$ cat src/rtl/kbd_matrix_if.sv
// kbd_matrix_if: host key-event channel into the keyboard matrix.
// Valid/ready push plus a one-cycle clear/flush request.
interface kbd_matrix_if;
  logic       EV_VALID;
  logic       EV_READY;
  logic [6:0] EV_CODE;
  logic       EV_MAKE;
  logic       EV_CLR;

  modport master (
    output EV_VALID,
    output EV_CODE,
    output EV_MAKE,
    output EV_CLR,
    input  EV_READY
  );

  modport slave (
    input  EV_VALID,
    input  EV_CODE,
    input  EV_MAKE,
    input  EV_CLR,
    output EV_READY
  );
endinterface

$ cat src/rtl/kbd_matrix.sv
// kbd_matrix: host-driven 16x8 key matrix behind an event FIFO.
// Breaks wait out a hold time so short taps are still scanned.
module kbd_matrix #(
  parameter logic [15:0] HOLD_CYC   = 16'd50000,
  parameter int          FIFO_DEPTH = 4
) (
  input  logic         CLK,
  input  logic         RST_n,
  kbd_matrix_if.slave  ev,
  input  logic [3:0]   ROW_SEL,
  input  logic         STROBE,
  output logic [7:0]   COL_n,
  output logic         ANY_KEY
);

  localparam int AW = $clog2(FIFO_DEPTH);

  typedef enum logic [1:0] {
    IDLE,
    APPLY,
    WAIT
  } state_t;

  state_t           r_state;
  state_t           w_next;
  logic [15:0][7:0] r_mat;
  logic [7:0]       r_mem [FIFO_DEPTH];
  logic [AW:0]      r_wp;
  logic [AW:0]      r_rp;
  logic [15:0]      r_hold;
  logic             r_live;
  logic [7:0]       r_col;
  logic             r_any;

  logic       w_empty;
  logic       w_full;
  logic       w_push;
  logic       w_pop;
  logic       w_set;
  logic       w_rel;
  logic       w_load;
  logic [7:0] w_head;
  logic [3:0] w_row;
  logic [2:0] w_col;
  logic       w_make;

  assign w_empty = (r_wp == r_rp);
  assign w_full  = (r_wp[AW] != r_rp[AW]) &&
                   (r_wp[AW-1:0] == r_rp[AW-1:0]);

  // r_live keeps READY low until the first edge out of reset
  assign ev.EV_READY = r_live & ~w_full & ~ev.EV_CLR;
  assign w_push      = ev.EV_VALID & ev.EV_READY;

  assign w_head = r_mem[r_rp[AW-1:0]];
  assign w_row  = w_head[7:4];
  assign w_col  = w_head[3:1];
  assign w_make = w_head[0];

  assign COL_n   = r_col;
  assign ANY_KEY = r_any;

  // event storage, {code, make} per entry
  always_ff @(posedge CLK) begin
    if (w_push)
      r_mem[r_wp[AW-1:0]] <= {ev.EV_CODE, ev.EV_MAKE};
  end

  // FIFO pointers with wrap bit; clear flushes
  always_ff @(posedge CLK or posedge RST_n) begin
    if (RST_n) begin
      r_wp <= '0;
      r_rp <= '0;
    end else if (ev.EV_CLR) begin
      r_wp <= '0;
      r_rp <= '0;
    end else begin
      if (w_push)
        r_wp <= r_wp + 1'b1;
      if (w_pop)
        r_rp <= r_rp + 1'b1;
    end
  end

  // FSM state register
  always_ff @(posedge CLK or posedge RST_n) begin
    if (RST_n)
      r_state <= IDLE;
    else if (ev.EV_CLR)
      r_state <= IDLE;
    else
      r_state <= w_next;
  end

  // FSM next state and apply strobes
  always_comb begin
    w_next = r_state;
    w_pop  = 1'b0;
    w_set  = 1'b0;
    w_rel  = 1'b0;
    w_load = 1'b0;
    unique case (r_state)
      IDLE: begin
        if (!w_empty)
          w_next = APPLY;
      end
      APPLY: begin
        if (w_make) begin
          w_set  = 1'b1;
          w_load = 1'b1;
          w_pop  = 1'b1;
          w_next = IDLE;
        end else if (r_hold == 16'd0) begin
          w_rel  = 1'b1;
          w_pop  = 1'b1;
          w_next = IDLE;
        end else begin
          w_next = WAIT;
        end
      end
      WAIT: begin
        if (r_hold <= 16'd1)
          w_next = APPLY;
      end
      default: w_next = IDLE;
    endcase
  end

  // hold counter: load on make, else count down to 0
  always_ff @(posedge CLK or posedge RST_n) begin
    if (RST_n)
      r_hold <= '0;
    else if (ev.EV_CLR)
      r_hold <= '0;
    else if (w_load)
      r_hold <= HOLD_CYC;
    else if (r_hold != 16'd0)
      r_hold <= r_hold - 16'd1;
  end

  // key matrix; repeated make/break is harmless
  always_ff @(posedge CLK or posedge RST_n) begin
    if (RST_n)
      r_mat <= '0;
    else if (ev.EV_CLR)
      r_mat <= '0;
    else if (w_set)
      r_mat[w_row][w_col] <= 1'b1;
    else if (w_rel)
      r_mat[w_row][w_col] <= 1'b0;
  end

  // scan outputs, ready gate
  always_ff @(posedge CLK or posedge RST_n) begin
    if (RST_n) begin
      r_col  <= 8'hFF;
      r_any  <= 1'b0;
      r_live <= 1'b0;
    end else begin
      r_col  <= STROBE ? ~r_mat[ROW_SEL] : 8'hFF;
      r_any  <= |r_mat;
      r_live <= 1'b1;
    end
  end

endmodule
$ cat src/flat_wrapper.sv
// flat-port wrapper written by rule: the top's interface ports become plain ports
module kbd_matrix_flat 
#(
  parameter logic [15:0] HOLD_CYC   = 16'd50000,
  parameter int          FIFO_DEPTH = 4
)
  (CLK, RST_n, ROW_SEL, STROBE, COL_n, ANY_KEY, ev_EV_VALID, ev_EV_CODE, ev_EV_MAKE, ev_EV_CLR, ev_EV_READY);
  kbd_matrix_if ev_i ();
  input  logic CLK;
  input  logic RST_n;
  input  logic [3:0] ROW_SEL;
  input  logic STROBE;
  output logic [7:0] COL_n;
  output logic ANY_KEY;
  input wire logic [$bits(ev_i.EV_VALID)-1:0] ev_EV_VALID;
  input wire logic [$bits(ev_i.EV_CODE)-1:0] ev_EV_CODE;
  input wire logic [$bits(ev_i.EV_MAKE)-1:0] ev_EV_MAKE;
  input wire logic [$bits(ev_i.EV_CLR)-1:0] ev_EV_CLR;
  output wire logic [$bits(ev_i.EV_READY)-1:0] ev_EV_READY;
  assign ev_i.EV_VALID = ev_EV_VALID;
  assign ev_i.EV_CODE = ev_EV_CODE;
  assign ev_i.EV_MAKE = ev_EV_MAKE;
  assign ev_i.EV_CLR = ev_EV_CLR;
  assign ev_EV_READY = ev_i.EV_READY;
  kbd_matrix #(.HOLD_CYC(HOLD_CYC), .FIFO_DEPTH(FIFO_DEPTH)) u_core (.CLK(CLK), .RST_n(RST_n), .ev(ev_i), .ROW_SEL(ROW_SEL), .STROBE(STROBE), .COL_n(COL_n), .ANY_KEY(ANY_KEY));
endmodule
$ cat config.mk
export PLATFORM = ihp-sg13g2
export DESIGN_NAME = kbd_matrix_flat
export DESIGN_NICKNAME = d
export VERILOG_FILES = /design/src/rtl/kbd_matrix_if.sv /design/src/rtl/kbd_matrix.sv /design/src/flat_wrapper.sv
export SDC_FILE = /design/constraint.sdc
export NUM_CORES = 1
export LEC_CHECK = 0
export BUFFER_PORTS_ARGS = -buffer_cell sg13g2_buf_2
export CAP_MARGIN = 20
export CORE_MARGIN = 18
export CORE_UTILIZATION = 55
export CTS_CLUSTER_SIZE = 4
export DETAILED_ROUTE_END_ITERATION = 8
export PLACE_DENSITY = 0.77
export SYNTH_ARGS = -nofsm -noshare
export SYNTH_HDL_FRONTEND = slang
export SYNTH_SLANG_ARGS = --single-unit
$ cat constraint.sdc
create_clock -name CLK -period 3.5 [get_ports CLK]
set_input_delay 0.35 -clock CLK [delete_from_list [all_inputs] [get_ports CLK]]
set_output_delay 0.35 -clock CLK [all_outputs]
set_load 0.05 [all_outputs]
==> impl_metrics.ini, run 1 <==
[timing]
rsz0062_at_grt = no
relSlewSlack = 0.6640
fin_skew_ps = 9.344
fin_crit_ps = 2126
tightestPinTransition_ps = 842.6
drv_fanout = 1
max_freq_mhz = 470.4
fin_setup_tns_ps = 0
setup_violations = 0
fin_crit_sh = 0.6073
hold_violations = 0
fin_ws_ps = 1374
finalMaxSlewViolations = 0

[global_routing]
first_global_vias = 7796
antenna_found_initial = 0
grt_pass1_wl_um = 56620
grt_overflow = 0
track_usage = 0.09778
grt_max_degree = 17

[cts]
clk_path_buf_depth = 3
cts_setup_buffers = 0
cts_tree = done
cts_max_level = 5
cts.sinks = 194
clk_latency_ps = 380
holdBufCountCts = 0
root_buffer = buf_8
numCtsBuffers = 49
cts.reportedPaths.clkPinSlew_ps = 30
ctsResizeCount = 0

[cells_and_area]
finalNetCount = 1111
area_growth_pct = 9.811
layout-drive-gt1-share = 0.1088
antenna-diode-count = 0
fillers = 1711
final_util = 0.6138
finalNonFillerCells = 1094

[floorplanning]
start_util = 0.5590
core_um2 = 34670
tap-cell-count = 0
row_count = 49
io_pins = 27
dieHeight_um = 223.7
dieArea_um2 = 50050
die_x_um = 223.7

[min_path]
min_path_cells = 2
min_path_type = in -> reg
whs_endpoint = u_core.COL_n[6]
min-delay-start = STROBE

[placed_design]
gpl.final_weighted_congestion = 0.4924
place_inst = 1043
io_buffers = 26
place_ws_ps = 1384
dpl.hpwl_um = 27180

[critical_path]
rrSetupSlack_ps = 1370
critPathRequiredTime_ps = 3760
startpoint_type = register
reg2reg_to = u_core.r_mat[59]
reg2reg_depth = 7
regToRegStartpoint = u_core.r_rp[0]
cp_max_fo = 8
endpoint_kind = register
worstPathArrival_ps = 2380
path_class = reg -> reg

[synthesis]
synth_xor_area_frac = 0.01048
synth.mux.area_fraction = 0.2401
ys_seq_area_frac = 0.4904
ys_types = 36
postSynthAreaPerCell_um2 = 20.32
synth_warnings = 1
synth_seq_cells = 194
synth_compound_area_frac = 0.01601
synthCells = 954
synth-simple-area-share = 0.1947
synth_comb_area_leader = multiplexers
syn_area_um2 = 19380

[power]
max-vdd-ir-drop_mv = 5.276
total_power_mw = 5.972
power.density_nw_per_um2 = 280.6
p_leak_nw = 965.8

[routing]
vias = 7563
wl_per_cell_um = 33.60
wl_um = 36750
dr.first_iter.drc_count = 437
detail-route-antenna-nets = 0
drc = 0
viasPerCell = 6.913
firstDrtPassIters = 5

[status]
failed_checks = fanout limit
outcome = finished with violations

[job]
maxCapViolCount = 0
==> stage by stage <==
| stage | hold slack [ps] | area [um^2] |
|---|---|---|
| detailed placement | 259.3 | 19770 |
| global placement | 256.7 | 19770 |
| floorplan | 245.6 | 19610 |
| CTS | 152.4 | 21280 |
| global route | 149.4 | 21280 |
| finish | 178.3 | 21280 |
==> worst max-delay path, stage by stage, from the launching register on <==
cell	delay [ps]
dfrbpq_1	310
buf_1	300
mux4_1	320
nand2b_1	200
nor3_2	340
buf_1	270
nand2_1	100
mux2_1	150
==> sequential cells by signal (all words and copies together) (netlist names), 2 cells and up <==
name            flops
u_core.r_state      2
u_core.r_hold      16
u_core.r_mem       32
u_core.COL_n        8
u_core.r_mat      128
u_core.r_rp         3
u_core.r_wp         3
==> layout make-up <==
| cell class | instances | area [um^2] | share of cell area |
|---|---|---|---|
| clock buffers | 49 | 1504 | 0.07067 |
| clock inverters | 2 | 10.89 | 0.0005115 |
| inverters | 21 | 121.6 | 0.005712 |
| multi-input cells | 669 | 8941 | 0.4201 |
| flip-flops and latches | 194 | 9504 | 0.4465 |
| tie cells | 33 | 239.5 | 0.01125 |
| repair buffers | 126 | 961.6 | 0.04518 |
==> cells in the mapped netlist, drive strengths merged <==
library cell | instances | area share
nand2b | 9 | 0.0056
or2 | 8 | 0.0037
nand3b | 2 | 0.0013
nand3 | 3 | 0.0014
nor2b | 134 | 0.063
inv | 21 | 0.0063
a21o | 1 | 0.00066
and3 | 2 | 0.0013
and2 | 10 | 0.0047
nor3 | 19 | 0.012
o21ai | 12 | 0.0056
mux2 | 162 | 0.15
mux4 | 45 | 0.088
xnor2 | 5 | 0.0037
xor2 | 9 | 0.0067
tiehi | 1 | 0.00037
nand4 | 11 | 0.0062
nor4 | 40 | 0.024
dfrbpq | 194 | 0.49
nand2 | 142 | 0.056
a22oi | 1 | 0.00056
a21oi | 19 | 0.0092
buf | 69 | 0.042
nor2 | 31 | 0.013
or3 | 4 | 0.0026
==> worst max path at each step <==
stage / start / to / slack [ps] / depth (start not counted)
6_report: u_core.r_rp[0] / u_core.r_mat[59] / 1370 / 7
5_1_grt: u_core.r_rp[0] / u_core.r_mat[59] / 1230 / 7
4_1_cts: u_core.r_rp[0] / u_core.r_mat[88] / 1360 / 8
3_5_place_dp: u_core.r_rp[0] / u_core.r_mat[89] / 1380 / 6
3_3_place_gp: u_core.r_rp[0] / u_core.r_mat[89] / 1400 / 6
2_1_floorplan: RST_n / u_core.ANY_KEY / 190 / 1
==> kinds of logic (layout without fill, tap and decap cells) <==
logic type / Yosys count / count (layout)
AOI/OAI and AO/OA: 33 / 33
xor gates and xnor gates: 14 / 14
buffers and inverters: 90 / 198
DFF: 194 / 194
muxes: 207 / 207
other: 1 / 33
and+or+nand+nor: 415 / 415
==> power breakdown <==
part | switching (mW) | internal (mW) | total, mW
logic | 0.418 | 0.285 | 0.703
clock network | 0.685 | 1.36 | 2.04
registers | 0.0627 | 3.16 | 3.22
total | 1.17 | 4.80 | 5.97
==> placed cells by master, fill, tap and decap left out <==
master and count:
a21o_1 1, a21oi_1 18, a21oi_2 1, a22oi_1 1
and2_1 10, and3_1 2, buf_1 100, buf_16 16
buf_2 26, buf_8 33, dfrbpq_1 194, inv_1 19
inv_2 4, mux2_1 162, mux4_1 45, nand2_1 128
nand2_2 14, nand2b_1 4, nand2b_2 5, nand3_1 3
nand3b_1 2, nand4_1 11, nor2_1 22, nor2_2 9
nor2b_1 134, nor3_1 11, nor3_2 8, nor4_1 37
nor4_2 3, o21ai_1 12, or2_1 8, or3_1 4
tiehi 33, xnor2_1 5, xor2_1 9
==> routing by layer <==
metal   vias to the layer above  wire (um)  global-route usage
Metal1                     3772          -                   -
Metal2                     3541      18150              0.2358
Metal3                      244      16780              0.1582
Metal4                        6       1769            0.006264
Metal5                        -         48                   0
Note: power is estimated with default switching activity, not from simulation.
==> run 2, diff against run 1 <==
- clock period: 3.5 -> 1.8 ns (I/O delays scaled with it)
==> impl_metrics.ini, run 2 (synthesis gave the netlist of run 1 again) <==
[status]
outcome = finished with violations
failed_checks = fanout limit

[cells_and_area]
regMostFlops = u_core.r_mat
area_growth_pct = 12.55
final_cell_mix = dfrbpq_1 (194), mux2_1 (162), nor2b_1 (134)
final_common_cell = dfrbpq_1
layout-drive-gt1-share = 0.1285
finalNetCount = 1153
fillers = 1630
largest_reg_flops = 128
antenna-diode-count = 0

[cts]
root_buffer = buf_8
cts_setup_buffers = 0
numCtsBuffers = 49
cts.reportedPaths.clkPinSlew_ps = 30
clk_path_buf_depth = 3
clk_latency_ps = 380
cts.sinks = 194
cts_max_level = 5
cts_tree = done
ctsResizeCount = 0

[routing]
detail-route-antenna-nets = 0
viasPerCell = 6.780
wl_per_cell_um = 32.95
vias = 7702
drc = 0
wl_um = 37430
firstDrtPassIters = 5
dr.first_iter.drc_count = 511

[placed_design]
dpl.hpwl_um = 27790
io_buffers = 26
gpl.final_weighted_congestion = 0.4867

[timing]
setup_violations = 0
fin_skew_ps = 8.583
finalMaxSlewViolations = 0
fin_crit_ps = 1656
drv_fanout = 1
rsz0062_at_grt = no
tightestPinTransition_ps = 672.0
max_freq_mhz = 603.8
hold_violations = 0
relSlewSlack = 0.7320
fin_setup_tns_ps = 0
fin_crit_sh = 0.9201

[power]
total_power_mw = 11.70
power.density_nw_per_um2 = 536.3
max-vdd-ir-drop_mv = 16.40
p_leak_nw = 953.2

[floorplanning]
dieHeight_um = 223.7
row_count = 49
start_util = 0.5590
dieArea_um2 = 50050
io_pins = 27
die_x_um = 223.7
core_um2 = 34670
tap-cell-count = 0

[critical_path]
startpoint_type = register
critPathRequiredTime_ps = 2040
max_stage_delay_ps = 340
cp_max_fo = 6
path_class = reg -> reg
worstPathArrival_ps = 1900
crit_slowest_cell = mux4_1
crit_chain = buf_1 -> mux4_1 -> nand2b_2 -> nor2_2 -> nand3b_1 -> or3_1 -> a21oi_1
endpoint_kind = register

[global_routing]
first_global_vias = 7973
grt_overflow = 0
grt_pass1_wl_um = 57430
antenna_found_initial = 0
grt_max_degree = 17
track_usage = 0.09960

[min_path]
min_path_type = in -> reg

[job]
maxCapViolCount = 0
## run 2: cell types whose count changed in the layout (fill, tap and decap cells not counted), sizes merged
| cell | change |
|---|---|
| dlygate4sd3 | +6 |
| buf | +36 |
## run 2: cell type report
class,instances,area (um^2),area share
Clock buffer,49,1504,0.06895
Clock inverter,2,10.89,0.0004990
Timing Repair Buffer,168,1491,0.06837
Multi-Input combinational cell,669,8941,0.4099
Inverter,21,123.4,0.005656
Tie cell,33,239.5,0.01098
Sequential cell,194,9504,0.4357
## run 2: worst max-delay path: cells and delay by family, from the launching register on
kind	cells	cell delay, ps
AND/OR/NAND/NOR	4	660
multiplexers	1	340
flip-flops	1	230
buffers and inverters	1	230
AO/OA/AOI/OAI	1	70
## run 2: final timing paths
path	slack, ps	start	end	cells past startpoint
setup reg to reg	140	u_core.r_rp[0]	u_core.r_mat[105]	7
min in group asynchronous	200	RST_n	u_core.r_mat[31]	3
hold / removal	20	ev_EV_CODE[5]	u_core.r_mem[0][6]	2
hold reg to reg	270	u_core.r_state[0]	u_core.r_state[0]	1
setup / recovery	140	u_core.r_rp[0]	u_core.r_mat[105]	7
max in group asynchronous	1070	RST_n	u_core.r_mat[78]	5
## run 2: layer usage
layer	global-route usage	up-vias	wire length [um]	part of all wire
Metal1	-	3845	-	-
Metal2	0.2494	3623	19280	0.52
Metal3	0.1569	232	16620	0.44
Metal4	0.002523	2	1502	0.040
Metal5	0	-	24	0.00064
## run 2: what timing repair did
action | CTS | global route
hold buffers | 4 | 2
hold endpoints to repair | 16 | 3
endpoints found under the setup margin | 0 | 0
## run 2: where the power goes
| group | switching [mW] | internal (mW) |
|---|---|---|
| sequential | 0.114 | 6.15 |
| clock | 1.34 | 2.64 |
| combinational | 0.846 | 0.615 |
## run 2: through the flow
stage / cell area (um^2) / setup WS (ps) / util / cells / hold slack, ps
6_report: 21810 / 143.8 / 0.6291 / 1136 / 24.60
5_1_grt: 21810 / 28.87 / 0.6291 / 1136 / 3.240
4_1_cts: 21780 / 136.4 / 0.6282 / 1134 / 1.026
3_5_place_dp: 20200 / 159.5 / 0.5826 / 1079 / 263.9
3_3_place_gp: 20200 / 208.7 / 0.5826 / 1079 / 265.2
2_1_floorplan: 19620 / 7.752 / - / 986 / 245.6
==> run 3, diff against run 2 <==
- CORE_UTILIZATION: 55 -> 45
- PLACE_DENSITY: 0.77 -> unset
==> impl_metrics.ini, run 3 (synthesis gave the netlist of run 1 again) <==
[power]
power.density_nw_per_um2 = 532.2
max-vdd-ir-drop_mv = 11.23
total_power_mw = 11.67
clkPwrFrac = 0.339
p_leak_nw = 1411
switching_power_mw = 2.267
seqPwrFrac = 0.537
swShare = 0.1942
combPwrFrac = 0.124
internal_power_mw = 9.404

[routing]
drc = 0
wl_um = 38190
vias = 7482
dr.first_iter.drc_count = 378
firstDrtPassIters = 5
viasPerCell = 6.529
detail-route-antenna-nets = 0
wl_per_cell_um = 33.33

[cells_and_area]
regMostFlops = u_core.r_mat
area_growth_pct = 13.17
antenna-diode-count = 0
largest_reg_flops = 128
finalNetCount = 1163
layout-drive-gt1-share = 0.1353
final_common_cell = dfrbpq_1
final_cell_mix = dfrbpq_1 (193), mux2_1 (162), nor2b_1 (134)
final_util = 0.5194

[floorplanning]
dieArea_um2 = 59310
core_um2 = 42230
row_count = 54
start_util = 0.4590
tap-cell-count = 0
dieHeight_um = 243.5
die_x_um = 243.5
io_pins = 27

[critical_path]
worstPathArrival_ps = 1900
path_class = reg -> reg
startpoint_type = register
endpoint_kind = register
critPathRequiredTime_ps = 2050
cp_max_fo = 8

[cts]
clk_path_buf_depth = 3
cts.sinks = 194
cts_max_level = 5
clk_latency_ps = 370
cts.reportedPaths.clkPinSlew_ps = 30
numCtsBuffers = 49
cts_tree = done
root_buffer = buf_8

[global_routing]
grt_pass1_wl_um = 58140
grt_overflow = 0
grt_max_degree = 17
track_usage = 0.08669
antenna_found_initial = 0
first_global_vias = 7920

[timing]
rsz0062_at_grt = no
max_freq_mhz = 608.6
fin_setup_tns_ps = 0
drv_fanout = 1
fin_skew_ps = 6.607
fin_crit_sh = 0.9128
finalMaxSlewViolations = 0
tightestPinTransition_ps = 356.2
setup_violations = 0
relSlewSlack = 0.8579
hold_violations = 0
fin_crit_ps = 1643

[placed_design]
io_buffers = 26
dpl.hpwl_um = 28230
gpl.final_weighted_congestion = 0.4716

[job]
maxCapViolCount = 0

[status]
failed_checks = fanout limit
outcome = finished with violations

[min_path]
min_path_type = in -> reg
-- run 3: cell count changes in the layout (fill, tap and decap cells not counted), sizes merged --
| cell | previous run | this run |
|---|---|---|
| dlygate4sd3 | 6 | 9 |
| buf | 211 | 218 |
-- run 3: worst max-delay path: stages, from the launching register on --
cell	delay, ps
dfrbpq_1	220
nor4_2	210
and3_1	180
a21oi_2	180
nor3_2	350
buf_8	170
nand2_1	70
mux2_1	150
-- run 3: per-layer routing --
metal / GRT usage / routed length [um]
Metal5: 0 / 2
Metal4: 0.0001474 / 781
Metal2: 0.2038 / 19320
Metal3: 0.1480 / 18090
-- run 3: final timing paths --
path | from | to | slack (ps) | cells past startpoint
worst max-delay path | u_core.r_hold[8] | u_core.r_mat[115] | 160 | 7
worst max register to register | u_core.r_hold[8] | u_core.r_mat[115] | 160 | 7
worst min register to register | u_core.r_state[0] | u_core.r_state[0] | 280 | 1
min in group asynchronous | RST_n | u_core.r_mat[36] | 260 | 3
max in group asynchronous | RST_n | u_core.r_mat[60] | 1080 | 5
worst min-delay path | ev_EV_VALID | u_core.r_wp[0] | 80 | 3
-- run 3: final cells by class --
type	count	area, um^2
multi-input cells	669	8941
inverters	21	123.4
tie cells	33	239.5
clock inverters	2	10.89
flip-flops and latches	194	9506
repair buffers	178	1609
clock buffers	49	1504
fillers	2257	20290
-- run 3: stage by stage --
| step | setup slack [ps] | area, um^2 | std cells | hold slack (ps) |
|---|---|---|---|---|
| 6_report | 157.0 | 21930 | 1146 | 82.41 |
| 5_1_grt | 8.583 | 21930 | 1146 | 65.06 |
| 4_1_cts | 74.41 | 21860 | 1141 | 7.009 |
| 3_5_place_dp | 88.99 | 20230 | 1083 | 271.1 |
| 3_3_place_gp | 97.11 | 20230 | 1083 | 262.3 |
| 2_1_floorplan | 7.752 | 19620 | 986 | 245.6 |
-- run 3: power groups by stage --
stage / clock network (mW) / registers (mW) / logic [mW]
final: 3.96 / 6.26 / 1.45
after global routing: 4.16 / 6.28 / 1.59
after CTS: 4.00 / 6.27 / 1.44
after detailed placement: 0 / 6.32 / 1.43
after global placement: 0 / 6.31 / 1.41
after floorplan: 0 / 6.28 / 1.15
-- run 3: timing repair --
| action | in CTS | in global routing |
|---|---|---|
| endpoints found under the hold margin | 27 | 6 |
| hold buffers | 7 | 2 |
| setup buffers | 0 | 3 |
| endpoints found under the setup margin | 0 | 11 |
| gates resized for setup | 0 | 1 |
